<file path="src/rtl/pwm_pkg.sv">
// Shared types and defaults for the PWM configuration loader.
package pwm_pkg;
    localparam int DEFAULT_WIDTH      = 16;
    localparam int DEFAULT_MIN_PERIOD = 2;

    typedef enum logic [2:0] {
        EMPTY,
        INIT,
        ARM,
        RUN,
        PEND
    } state_t;
endpackage

</file>
<file path="src/rtl/pwm_cfg_check.sv">
// Combinational legality check and active-threshold clamp for a host setting.
// Optional feature macro: PWM_CLAMP_EN (clamp active to period instead of rejecting).
module pwm_cfg_check
    import pwm_pkg::*;
#(
    parameter int WIDTH      = DEFAULT_WIDTH,
    parameter int MIN_PERIOD = DEFAULT_MIN_PERIOD
) (
    input  logic [WIDTH-1:0] period,
    input  logic [WIDTH-1:0] active,
    output logic             legal,
    output logic [WIDTH-1:0] active_fix
);
    localparam logic [WIDTH-1:0] MIN_P = WIDTH'(MIN_PERIOD);

    logic period_ok;
    logic active_ok;

    assign period_ok = (period >= MIN_P);
    assign active_ok = (active <= period);

`ifdef PWM_CLAMP_EN
    // Over-range active means 100% duty rather than an error.
    assign legal      = period_ok;
    assign active_fix = active_ok ? active : period;
`else
    assign legal      = period_ok && active_ok;
    assign active_fix = active;
`endif
endmodule

</file>
<file path="src/rtl/pwm_config_loader.sv">
// Host-facing loader: checks {period, active}, shadows one setting and commits it at is_eq0.
// Optional feature macro: PWM_CLAMP_EN (handled inside pwm_cfg_check).
module pwm_config_loader
    import pwm_pkg::*;
#(
    parameter int WIDTH      = DEFAULT_WIDTH,
    parameter int MIN_PERIOD = DEFAULT_MIN_PERIOD
) (
    input  logic             clk,
    input  logic             reset,
    input  logic             cfg_valid,
    output logic             cfg_ready,
    input  logic [WIDTH-1:0] cfg_period,
    input  logic [WIDTH-1:0] cfg_active,
    input  logic             is_eq0,
    output logic [WIDTH-1:0] period_out,
    output logic [WIDTH-1:0] active_out,
    output logic             load_reg,
    output logic             start_cnt,
    output logic             cfg_err,
    output logic             cfg_pend
);
    state_t           state, state_d;
    logic [WIDTH-1:0] shadow_p, shadow_p_d;
    logic [WIDTH-1:0] shadow_a, shadow_a_d;
    logic [WIDTH-1:0] period_d, active_d;
    logic             load_d, start_d, err_d, pend_d;
    logic             legal;
    logic [WIDTH-1:0] active_fix;
    logic             xfer;

    pwm_cfg_check #(
        .WIDTH      (WIDTH),
        .MIN_PERIOD (MIN_PERIOD)
    ) u_check (
        .period     (cfg_period),
        .active     (cfg_active),
        .legal      (legal),
        .active_fix (active_fix)
    );

    assign cfg_ready = (state == EMPTY) || (state == RUN);
    assign xfer      = cfg_valid && cfg_ready;

    always_comb begin
        state_d    = state;
        shadow_p_d = shadow_p;
        shadow_a_d = shadow_a;
        period_d   = period_out;
        active_d   = active_out;
        load_d     = 1'b0;
        start_d    = 1'b0;
        err_d      = 1'b0;
        pend_d     = cfg_pend;
        case (state)
            EMPTY: begin
                if (xfer) begin
                    if (legal) begin
                        // Outputs take the setting on the same edge so INIT presents it with load_reg.
                        shadow_p_d = cfg_period;
                        shadow_a_d = active_fix;
                        period_d   = cfg_period;
                        active_d   = active_fix;
                        load_d     = 1'b1;
                        state_d    = INIT;
                    end else begin
                        err_d = 1'b1;
                    end
                end
            end
            INIT: begin
                start_d = 1'b1;
                state_d = ARM;
            end
            ARM: begin
                state_d = RUN;
            end
            RUN: begin
                // is_eq0 is ignored here, so a same-cycle transfer waits for the next boundary.
                if (xfer) begin
                    if (legal) begin
                        shadow_p_d = cfg_period;
                        shadow_a_d = active_fix;
                        pend_d     = 1'b1;
                        state_d    = PEND;
                    end else begin
                        err_d = 1'b1;
                    end
                end
            end
            PEND: begin
                if (is_eq0) begin
                    period_d = shadow_p;
                    active_d = shadow_a;
                    load_d   = 1'b1;
                    pend_d   = 1'b0;
                    state_d  = RUN;
                end
            end
            default: state_d = EMPTY;
        endcase
    end

    always_ff @(posedge clk or negedge reset) begin
        if (!reset) begin
            state      <= EMPTY;
            shadow_p   <= '0;
            shadow_a   <= '0;
            period_out <= '0;
            active_out <= '0;
            load_reg   <= 1'b0;
            start_cnt  <= 1'b0;
            cfg_err    <= 1'b0;
            cfg_pend   <= 1'b0;
        end else begin
            state      <= state_d;
            shadow_p   <= shadow_p_d;
            shadow_a   <= shadow_a_d;
            period_out <= period_d;
            active_out <= active_d;
            load_reg   <= load_d;
            start_cnt  <= start_d;
            cfg_err    <= err_d;
            cfg_pend   <= pend_d;
        end
    end
endmodule

</file>
<file path="config.mk">
export PLATFORM = asap7
export DESIGN_NAME = pwm_config_loader
export DESIGN_NICKNAME = d
export VERILOG_FILES = /design/src/rtl/pwm_pkg.sv /design/src/rtl/pwm_cfg_check.sv /design/src/rtl/pwm_config_loader.sv
export SDC_FILE = /design/constraint.sdc
export NUM_CORES = 1
export LEC_CHECK = 0
export BUFFER_PORTS_ARGS = -buffer_cell BUFx2_ASAP7_75t_R
export CORE_MARGIN = 1
export CORE_UTILIZATION = 44
export CORNER = TC
export CTS_CLUSTER_SIZE = 8
export DETAILED_ROUTE_END_ITERATION = 8
export HOLD_SLACK_MARGIN = 6.0
export PLACE_DENSITY = 0.69
export SETUP_SLACK_MARGIN = 2.0
export SYNTH_ARGS = -nofsm -noshare
export SYNTH_HDL_FRONTEND = slang
export SYNTH_HIERARCHICAL = 1
export SYNTH_MINIMUM_KEEP_SIZE = 0
export SYNTH_SLANG_ARGS = --single-unit
</file>
<file path="constraint.sdc">
# times in ps, capacitances in fF
create_clock -name clk -period 930 [get_ports clk]
set_clock_uncertainty 20 [all_clocks]
set_input_delay 139.5 -clock clk [delete_from_list [all_inputs] [get_ports clk]]
set_output_delay 139.5 -clock clk [all_outputs]
set_load 5 [all_outputs]
</file>
==> key figures, run 1 <==
Floorplanning
  • # rows: 46
  • Chip Width: 14.6 microns
  • Initial core utilization: 0.449
  • Die height: 14.6 microns
  • CORE AREA: 156 sq um
  • Die area: 214 sq um
  • I/O Pins: 73

Worst setup path
  • CP most frequent cell: OR5x1
  • Slowest CP cell: AND3x1
  • CP delay by family, top: simple AND/OR/NAND/NOR gates
  • WP data required: 956 ps
  • Crit path cell chain: BUFx2 -> OR4x1 -> OR5x1 -> OR5x1 -> OA211x2 -> OA31x2 -> AND3x1 -> BUFx3 -> AOI21x1 -> AO21x2
  • Crit-path max FO: 37
  • Worst Path Buf+Inv: 2
  • CP max stage delay: 97 ps
  • Setup crit end kind: flip-flop
  • Critical path arrival: 630 ps
  • Crit path kind: input pin to flip-flop
  • Critical Path Source Type: input pin

STA
  • Maximum clock frequency: 1650 MHz
  • Final period utilization: 0.650
  • Worst-margin pin slew: 234 ps
  • Max Slew Vio Count: 0
  • Sum Neg Setup Slack: 0 ps
  • Clock period minus final worst setup slack: 605 ps
  • RSZ-0062 raised after global routing: false
  • Final Hold Viols: 0
  • Relative slew slack: 0.269
  • Hold slack: 54.6 ps
  • Final setup fails: 0

Clock tree
  • Setup Fix Bufs, Post-CTS: 0
  • Clock latency on the worst-skew pair: 63 ps
  • Clock transition at path regs: 24 ps
  • CTS tree: built
  • CTS Sinks: 71
  • PostCTS Resize Cnt: 0
  • Htree depth: 3
  • Max Buffers Root-to-Sink: 2
  • Hold_buf cts: 0
  • Clock buffer count from CTS: 9
  • Root Buffer: BUFx4

Detailed routing
  • Drt pass-1 iters: 4
  • M2 WL: 556 microns
  • DRT iter0 DRCs: 148
  • Vias: 5233
  • WL M4: 157 microns
  • DR WL/cell: 2.14 microns
  • Post-route DRC: 0
  • Post-DR vias/cell: 7.36
  • M3 wire len: 751 microns
  • Total wire length: 1.52 mm
  • ANT nets after route: 0

Finish
  • Nets@finish: 650
  • N_diodes: 0
  • Commonest non-fill, non-tap cell in the layout: BUFx2
  • Commonest cells after routing, fill and taps aside: BUFx2 (72), DFFASRHQNx1 (71), TIEHIx1 (71)
  • Flip-flop and latch area: 26.9 sq um
  • Layout Cells excl Fill: 711
  • Area of the multi-input gates: 35.4 sq um
  • Share of cells above drive strength 1: 0.352
  • # fillers: 819
  • Syn-to-layout area delta: 11.5%

Synth
  • Yosys cell types: 37
  • Yosys reg bits: 71
  • Top FF cell, synth: DFFASRHQNx1
  • Asr flop ratio synth: 1.00
  • Post-synthesis sequential area ratio: 0.384
  • Largest cells by area after synthesis: DFFASRHQNx1 (38%), AO221x1 (6.9%), OA211x2 (6.3%), AOI21x1 (5.3%), NAND2x1 (4.5%)
  • Synthesized netlist cell count: 514
  • Syn_area_per_cell: 0.136 sq um
  • Cell taking the most area after synthesis: DFFASRHQNx1
  • Yosys Warn Count: 33
  • Synth Cell Area: 70.1 sq um
  • Synth top area share: 0.384

Power and ir drop
  • PwrDens: 5990 mW/mm^2
  • Sw Share: 0.433
  • Comb pwr share: 0.521
  • Sw power: 0.203 mW
  • VDD IR max: 1670 uV
  • Clock power frac: 0.140
  • Leakage power: 49.6 nW
  • Sequential power share: 0.340
  • Int Power: 0.265 mW

Placed design
  • Detailed placement HPWL: 1.04 mm
  • Port bufs: 72
  • GPL Wtd Cong: 0.543
  • Dpl cells: 695

Outcome
  • Status: complete, no violations

Hold path
  • Hold Path Class: flip-flop to flip-flop

GRT
  • Pin count of the biggest net entering global routing: 77
  • Gr usage total: 0.0878
  • First-pass GRT wire length: 2.42 mm
  • Vias in the first global route: 4822
  • Grt total ovfl: 0

Flow run
  • # Max-Cap Violations: 0
power by group through the flow:
stage	sequential [mW]	clock, mW	combinational, mW
2_1_floorplan	0.157	0	0.222
3_3_place_gp	0.161	0	0.241
3_5_place_dp	0.162	0	0.244
4_1_cts	0.159	0.0661	0.245
5_1_grt	0.161	0.0688	0.255
6_report	0.159	0.0654	0.244
tightest hold or removal path, delay by kind of cell, from the launching register on:
kind	cells	cell delay, ps
DFF	1	61
AOI/OAI and AO/OA	2	31
final timing paths:
kind | endpoint | startpoint | cells past startpoint | slack (ps)
worst max register to register | period_out[9] | state[2] | 4 | 503
worst min-delay path | shadow_p[13] | shadow_p[13] | 2 | 55
worst max-delay path | shadow_p[10] | cfg_period[12] | 10 | 325
worst min register to register | shadow_p[13] | shadow_p[13] | 2 | 55
min in group asynchronous | active_out[13] | reset | 2 | 105
max in group asynchronous | shadow_a[10] | reset | 2 | 726
cells in the mapped netlist, types with 3 or more instances:
library cell,n
DFFASRHQNx1,71
INVx1,59
OA211x2,38
NAND2x1,36
AND2x2,35
OR3x1,34
AO221x1,33
NOR2x1,33
AOI21x1,32
BUFx2,32
AO21x2,30
BUFx3,16
BUFx6f,9
AO21x1,7
XNOR2x2,7
AND3x1,5
AOI22x1,4
OR4x1,4
OA21x2,3
cells by family (layout without fill, tap and decap cells):
kind of cell / Yosys count / after routing / share of synthesized area
adders and majority gates: 1 / 1 / 0.00187
buffers and inverters: 117 / 152 / 0.110
DFF: 71 / 71 / 0.384
AOI/OAI and AO/OA: 160 / 160 / 0.282
other: 1 / 71 / 0.000624
and+or+nand+nor: 154 / 154 / 0.198
xor gates and xnor gates: 10 / 10 / 0.0231
metrics by stage:
step                      utilization  setup WS (ps)  power, mW  cell area [sq um]
after floorplan                     -            433      0.379               73.2
after global placement          0.489            278      0.402               76.4
after detailed placement        0.489            267      0.406               76.4
after CTS                       0.500            333      0.470               78.2
after global routing            0.500            318      0.485               78.2
final                           0.500            325      0.468               78.2
layout make-up:
type / count / share of cell area
clock inverters: 4 / 0.00392
tie cells: 71 / 0.0397
multi-input cells: 325 / 0.453
well taps: 92 / 0.0343
flip-flops and latches: 71 / 0.344
repair buffers: 77 / 0.0727
clock buffers: 12 / 0.0192
inverters: 59 / 0.0330
metal layers:
metal,global-route usage,vias up,share of wire
M6,0,0,0
M5,0.0266,0,0.037
M7,0,-,0
M1,-,1895,-
M3,0.176,382,0.49
M4,0.0190,58,0.10
M2,0.207,2898,0.37
(Power assumes the default switching activity.)
==> inputs of run 2 (changes only) <==
Settings changed: ABC_AREA set to 1, PLACE_DENSITY 0.69 to 0.71.
Clock period 930 ps to 510 ps, I/O delays scaled along.
==> run 2 against run 1 <==
Net effect: non-clock buffer count up 9; clock power up 88%; global-route usage down 0.58 points; total power up 100%; combinational power up 110%; largest power group unchanged; synthesized cell count up 12%; setup slack worse by 230 ps; final cell count up 12%; synthesized area up 6.2%; sequential power up 100%; via count down 3.2%; wire length down 4.5%.
==> key figures, run 2 <==
Outcome
  • Status: complete, no violations

Worst setup path
  • WP data required: 414 ps
  • R2r worst-path depth: 6
  • Critical path arrival: 317 ps
  • Crit path kind: flip-flop to primary output
  • Critical Path Source Type: flip-flop
  • Setup crit end kind: primary output
  • Crit-path max FO: 10

Detailed routing
  • Post-route DRC: 0
  • Vias: 5063
  • Drt pass-1 iters: 2
  • Total wire length: 1.45 mm
  • DR WL/cell: 1.83 microns
  • ANT nets after route: 0
  • DRT iter0 DRCs: 70
  • Post-DR vias/cell: 6.38

Synth
  • Largest cells by area after synthesis: DFFASRHQNx1 (36%), OAI21x1 (17%), NOR2x1 (9.9%), NAND2x1 (9.6%), NOR3x1 (7.1%)
  • Adder-Cell Fraction of Synth Area: 0
  • Yosys reg bits: 71
  • List of most frequent post-synthesis cells: OAI21x1 (109), INVx1 (93), NOR2x1 (84)
  • XOR/XNOR Fraction of Synth Area: 0.0335
  • Synthesized netlist cell count: 575
  • Top FF cell, synth: DFFASRHQNx1
  • Yosys Warn Count: 33
  • Count leader, synth: OAI21x1
  • Yosys cell types: 27
  • Syn_area_per_cell: 0.129 sq um
  • Synth Cell Area: 74.5 sq um
  • Post-synthesis compound-gate area fraction: 0.187
  • Cell taking the most area after synthesis: DFFASRHQNx1
  • Post-synthesis sequential area ratio: 0.361
  • Largest family of logic cells by synthesized area: simple AND/OR/NAND/NOR gates
  • Fraction of the mapped netlist area in simple logic gates: 0.309
  • Synth top area share: 0.361
  • Asr flop ratio synth: 1.00

Hold path
  • Hold Path Class: input pin to flip-flop
  • Hold path cells: 2

Clock tree
  • CTS tree: built
  • Clock transition at path regs: 22 ps
  • Root Buffer: BUFx4
  • Clock latency on the worst-skew pair: 63 ps
  • Setup Fix Bufs, Post-CTS: 0
  • Hold_buf cts: 0
  • PostCTS Resize Cnt: 0
  • Clock buffer count from CTS: 9
  • Max Buffers Root-to-Sink: 2
  • Htree depth: 3
  • CTS Sinks: 71

Power and ir drop
  • PwrDens: 11200 mW/mm^2
  • Total power: 0.956 mW
  • Leakage power: 50.9 nW
  • VDD IR max: 3940 uV

STA
  • Final Hold Viols: 0
  • Clock period minus final worst setup slack: 414 ps
  • Max Slew Vio Count: 0
  • Setup WS post-layout: 96.3 ps
  • RSZ-0062 raised after global routing: false
  • Final setup fails: 0
  • Sum Neg Setup Slack: 0 ps
  • Final period utilization: 0.811
  • Relative slew slack: 0.416
  • Worst-margin pin slew: 187 ps
  • Maximum clock frequency: 2420 MHz

Placed design
  • GPL Wtd Cong: 0.566
  • Cell Area, Placed: 83.1 sq um
  • Port bufs: 72
  • Pre-CTS WS: 65.3 ps
  • Detailed placement HPWL: 1.04 mm

Floorplanning
  • CORE AREA: 164 sq um
  • Chip Width: 15.0 microns
  • I/O Pins: 73
  • # rows: 47
  • Initial core utilization: 0.453
  • Die area: 225 sq um
  • Die height: 15.0 microns

GRT
  • First-pass GRT wire length: 2.37 mm
  • Grt total ovfl: 0
  • Pin count of the biggest net entering global routing: 38
  • Gr usage total: 0.0820
  • Vias in the first global route: 4801

Flow run
  • # Max-Cap Violations: 0

Finish
  • Commonest non-fill, non-tap cell in the layout: OAI21x1
  • Commonest cells after routing, fill and taps aside: OAI21x1 (109), INVx1 (93), NOR2x1 (84)
  • Post-route cell area: 85.0 sq um
  • Nets@finish: 731
  • N_diodes: 0
  • Fin util: 0.517
  • Share of cells above drive strength 1: 0.185
  • Syn-to-layout area delta: 14.2%
[run 2: changes by cell type after synthesis, moves of 30 or more]
cell and change:
AND2x2 -30, AO21x2 -30, AO221x1 -33, INVx1 +34, NAND2x1 +46, NOR2x1 +51, NOR3x1 +33, OA211x2 -38
OAI21x1 +108, OR3x1 -33
[run 2: where the power goes]
group / total [mW] / switching [mW] / internal [mW]
combinational: 0.515 / 0.344 / 0.170
sequential: 0.318 / 0.0457 / 0.273
clock: 0.123 / 0.0577 / 0.0655
[run 2: cell type report]
| class | instances | area (sq um) |
|---|---|---|
| fillers | 921 | 79.4 |
| multi-input cells | 359 | 39.4 |
| flip-flops and latches | 71 | 26.9 |
| repair buffers | 86 | 6.65 |
| inverters | 97 | 4.32 |
| tie cells | 71 | 3.11 |
| well taps | 94 | 2.74 |
| clock buffers | 14 | 1.78 |
| clock inverters | 1 | 0.0875 |
[run 2: logic make-up (layout without fill, tap and decap cells)]
group	after synthesis	in the layout
AOI/OAI and AO/OA	120	120
xor gates and xnor gates	15	15
buffers and inverters	144	198
DFF	71	71
other	1	71
and+or+nand+nor	224	224
[run 2: final timing paths]
| kind | from | end | slack (ps) |
|---|---|---|---|
| worst max-delay path | state[1] | cfg_ready | 96 |
| max in group asynchronous | reset | active_out[14] | 330 |
| min in group asynchronous | reset | shadow_a[5] | 15 |
| worst min-delay path | cfg_valid | cfg_err | 13 |
| worst max register to register | state[1] | active_out[8] | 139 |
| worst min register to register | cfg_pend | cfg_pend | 38 |
[run 2: stage by stage]
stage	instances	hold WS, ps
6_report	793	12.9
5_1_grt	793	7.86
4_1_cts	793	11.5
3_3_place_gp	778	39.1
2_1_floorplan	645	35.3
3_5_place_dp	778	39.2
[run 2: critical path: stages (launching register included)]
cell         delay (ps)
DFFASRHQNx1          94
AND2x2               44
OAI21x1              26
BUFx3                39
INVx1                17
BUFx2                31
[run 2: routing by layer]
layer  GRT usage  wire (microns)  up-vias
M1             -               -     1908
M2         0.181             534     2810
M3         0.166             726      275
M4        0.0198             123       70
M5        0.0338              69        0
M6             0               0        0
M7             0               0        -
==> inputs of run 3 (changes only) <==
Clock period 510 ps to 360 ps, I/O delays scaled along.
==> run 3 against run 2 <==
Net effect: first-iteration DRC count decreased by 36%; cell area is 6.6% higher; non-clock buffer count up 60; largest cell class unchanged.
==> key figures, run 3 (synthesis gave the netlist of run 2 again) <==
Clock tree
  • PostCTS Resize Cnt: 0
  • Htree depth: 3
  • CTS tree: built
  • Clock latency on the worst-skew pair: 64 ps
  • Max Buffers Root-to-Sink: 2
  • CTS Sinks: 71
  • Clock buffer count from CTS: 9
  • Clock transition at path regs: 23 ps
  • Root Buffer: BUFx4

Detailed routing
  • M2 WL: 560 microns
  • M3 wire len: 769 microns
  • Post-route DRC: 0
  • Drt pass-1 iters: 4
  • DR WL/cell: 1.77 microns
  • Post-DR vias/cell: 6.20
  • DRT iter0 DRCs: 45
  • WL M4: 127 microns
  • Total wire length: 1.51 mm
  • ANT nets after route: 0
  • Vias: 5292

Finish
  • Commonest cells after routing, fill and taps aside: OAI21x1 (109), INVx1 (93), NOR2x1 (83)
  • N_diodes: 0
  • # fillers: 902
  • Commonest non-fill, non-tap cell in the layout: OAI21x1
  • Nets@finish: 791
  • Fin util: 0.551
  • Share of cells above drive strength 1: 0.251
  • Post-route cell area: 90.6 sq um
  • Syn-to-layout area delta: 21.7%

Power and ir drop
  • Leakage power: 58.7 nW
  • Clock power frac: 0.126
  • Sw Share: 0.461
  • PwrDens: 15400 mW/mm^2
  • VDD IR max: 4660 uV
  • Sequential power share: 0.319
  • Comb pwr share: 0.555
  • Sw power: 0.642 mW
  • Int Power: 0.749 mW

Floorplanning
  • Die height: 15.0 microns
  • CORE AREA: 164 sq um
  • Initial core utilization: 0.453
  • I/O Pins: 73
  • # rows: 47
  • Die area: 225 sq um
  • Chip Width: 15.0 microns

Worst setup path
  • R2r worst-path depth: 7
  • Critical path arrival: 263 ps
  • Reg2Reg Launch Point: state[0]
  • Setup crit end kind: primary output
  • Worst Path Buf+Inv: 2
  • Crit-path max FO: 5
  • Crit path cell chain: AND2x2 -> OAI21x1 -> INVx1 -> BUFx2
  • Critical R2R Capture: period_out[5]
  • R2R Setup Slk: 48 ps
  • Crit path kind: flip-flop to primary output
  • CP delay by family, top: flip-flops
  • Slowest CP cell: DFFASRHQNx1
  • CP max stage delay: 76 ps
  • WP data required: 286 ps
  • Critical Path Source Type: flip-flop

Flow run
  • # Max-Cap Violations: 0

STA
  • Setup WS post-layout: 22.7 ps
  • Final Hold Viols: 0
  • Worst-margin pin slew: 132 ps
  • RSZ-0062 raised after global routing: false
  • Max Slew Vio Count: 0
  • Final period utilization: 0.937
  • Hold slack: 9.46 ps
  • Final setup fails: 0
  • Clock period minus final worst setup slack: 337 ps
  • Sum Neg Setup Slack: 0 ps
  • Maximum clock frequency: 2960 MHz
  • Relative slew slack: 0.588

Placed design
  • GPL Wtd Cong: 0.581
  • Cell Area, Placed: 87.6 sq um
  • Pre-CTS WS: -8.68 ps
  • Port bufs: 72
  • Detailed placement HPWL: 1.13 mm

GRT
  • Gr usage total: 0.0849
  • Vias in the first global route: 5158
  • Pin count of the biggest net entering global routing: 44
  • First-pass GRT wire length: 2.46 mm
  • Grt total ovfl: 0

Hold path
  • Hold Path Class: input pin to flip-flop
  • Min-delay src: cfg_active[0]
  • Hold path cells: 4
  • Endpoint, Worst Hold: shadow_a[0]

Outcome
  • Status: complete, no violations
[run 3: changes by cell type in the layout (fill, tap and decap cells not counted), sizes merged]
cell / previous run / this run
BUF: 100 / 161
[run 3: final cells by class]
type / instances / area [sq um] / area share
clock inverter: 1 / 0.0875 / 0.000965
inverter: 97 / 4.32 / 0.0476
sequential: 71 / 26.9 / 0.297
tap: 94 / 2.74 / 0.0302
tie: 71 / 3.11 / 0.0343
timing repair buffer: 146 / 12.1 / 0.134
clock buffer: 15 / 1.82 / 0.0201
multi-input combinational: 359 / 39.5 / 0.436
[run 3: repair_timing]
action,in CTS,in global routing
pin swaps,0,0
setup buffers,4,3
endpoints found under the setup margin,1,1
endpoints found under the hold margin,30,1
hold buffers,6,1
[run 3: how the worst max path moves through the flow]
stage | startpoint | to | cells after the start | slack (ps)
floorplan | cfg_period[12] | active_out[0] | 12 | 5
global route | state[0] | cfg_ready | 4 | 9
CTS | state[2] | cfg_ready | 3 | 15
finish | state[0] | cfg_ready | 4 | 23
detailed placement | cfg_active[9] | shadow_p[6] | 14 | -9
global placement | cfg_active[9] | shadow_p[10] | 14 | -5
[run 3: power groups by stage]
stage                     combinational, mW  clock (mW)  sequential [mW]
after floorplan                       0.622           0            0.442
after global placement                0.745           0            0.457
after detailed placement              0.751           0            0.460
after CTS                             0.773       0.177            0.446
after global routing                  0.810       0.185            0.450
final                                 0.772       0.175            0.444
[run 3: through the flow]
step | instances | power [mW]
finish | 854 | 1.39
global route | 854 | 1.44
global placement | 824 | 1.20
CTS | 850 | 1.40
detailed placement | 824 | 1.21
floorplan | 645 | 1.06
[run 3: worst reg2reg max path, stage delays in order (launching register included)]
cell         delay, ps
DFFASRHQNx1         76
BUFx3               34
NAND2x2             19
BUFx3               64
OAI21x1             38
OAI21x1             14
NOR2x1              18
NOR2x1              12
[run 3: per-layer routing]
| metal | global-route usage | vias up | part of all wire |
|---|---|---|---|
| M1 | - | 2031 | - |
| M2 | 0.189 | 2940 | 0.37 |
| M3 | 0.173 | 266 | 0.51 |
| M4 | 0.0237 | 55 | 0.084 |
| M5 | 0.0291 | 0 | 0.037 |
| M6 | 0 | 0 | 0 |
| M7 | 0 | - | 0 |
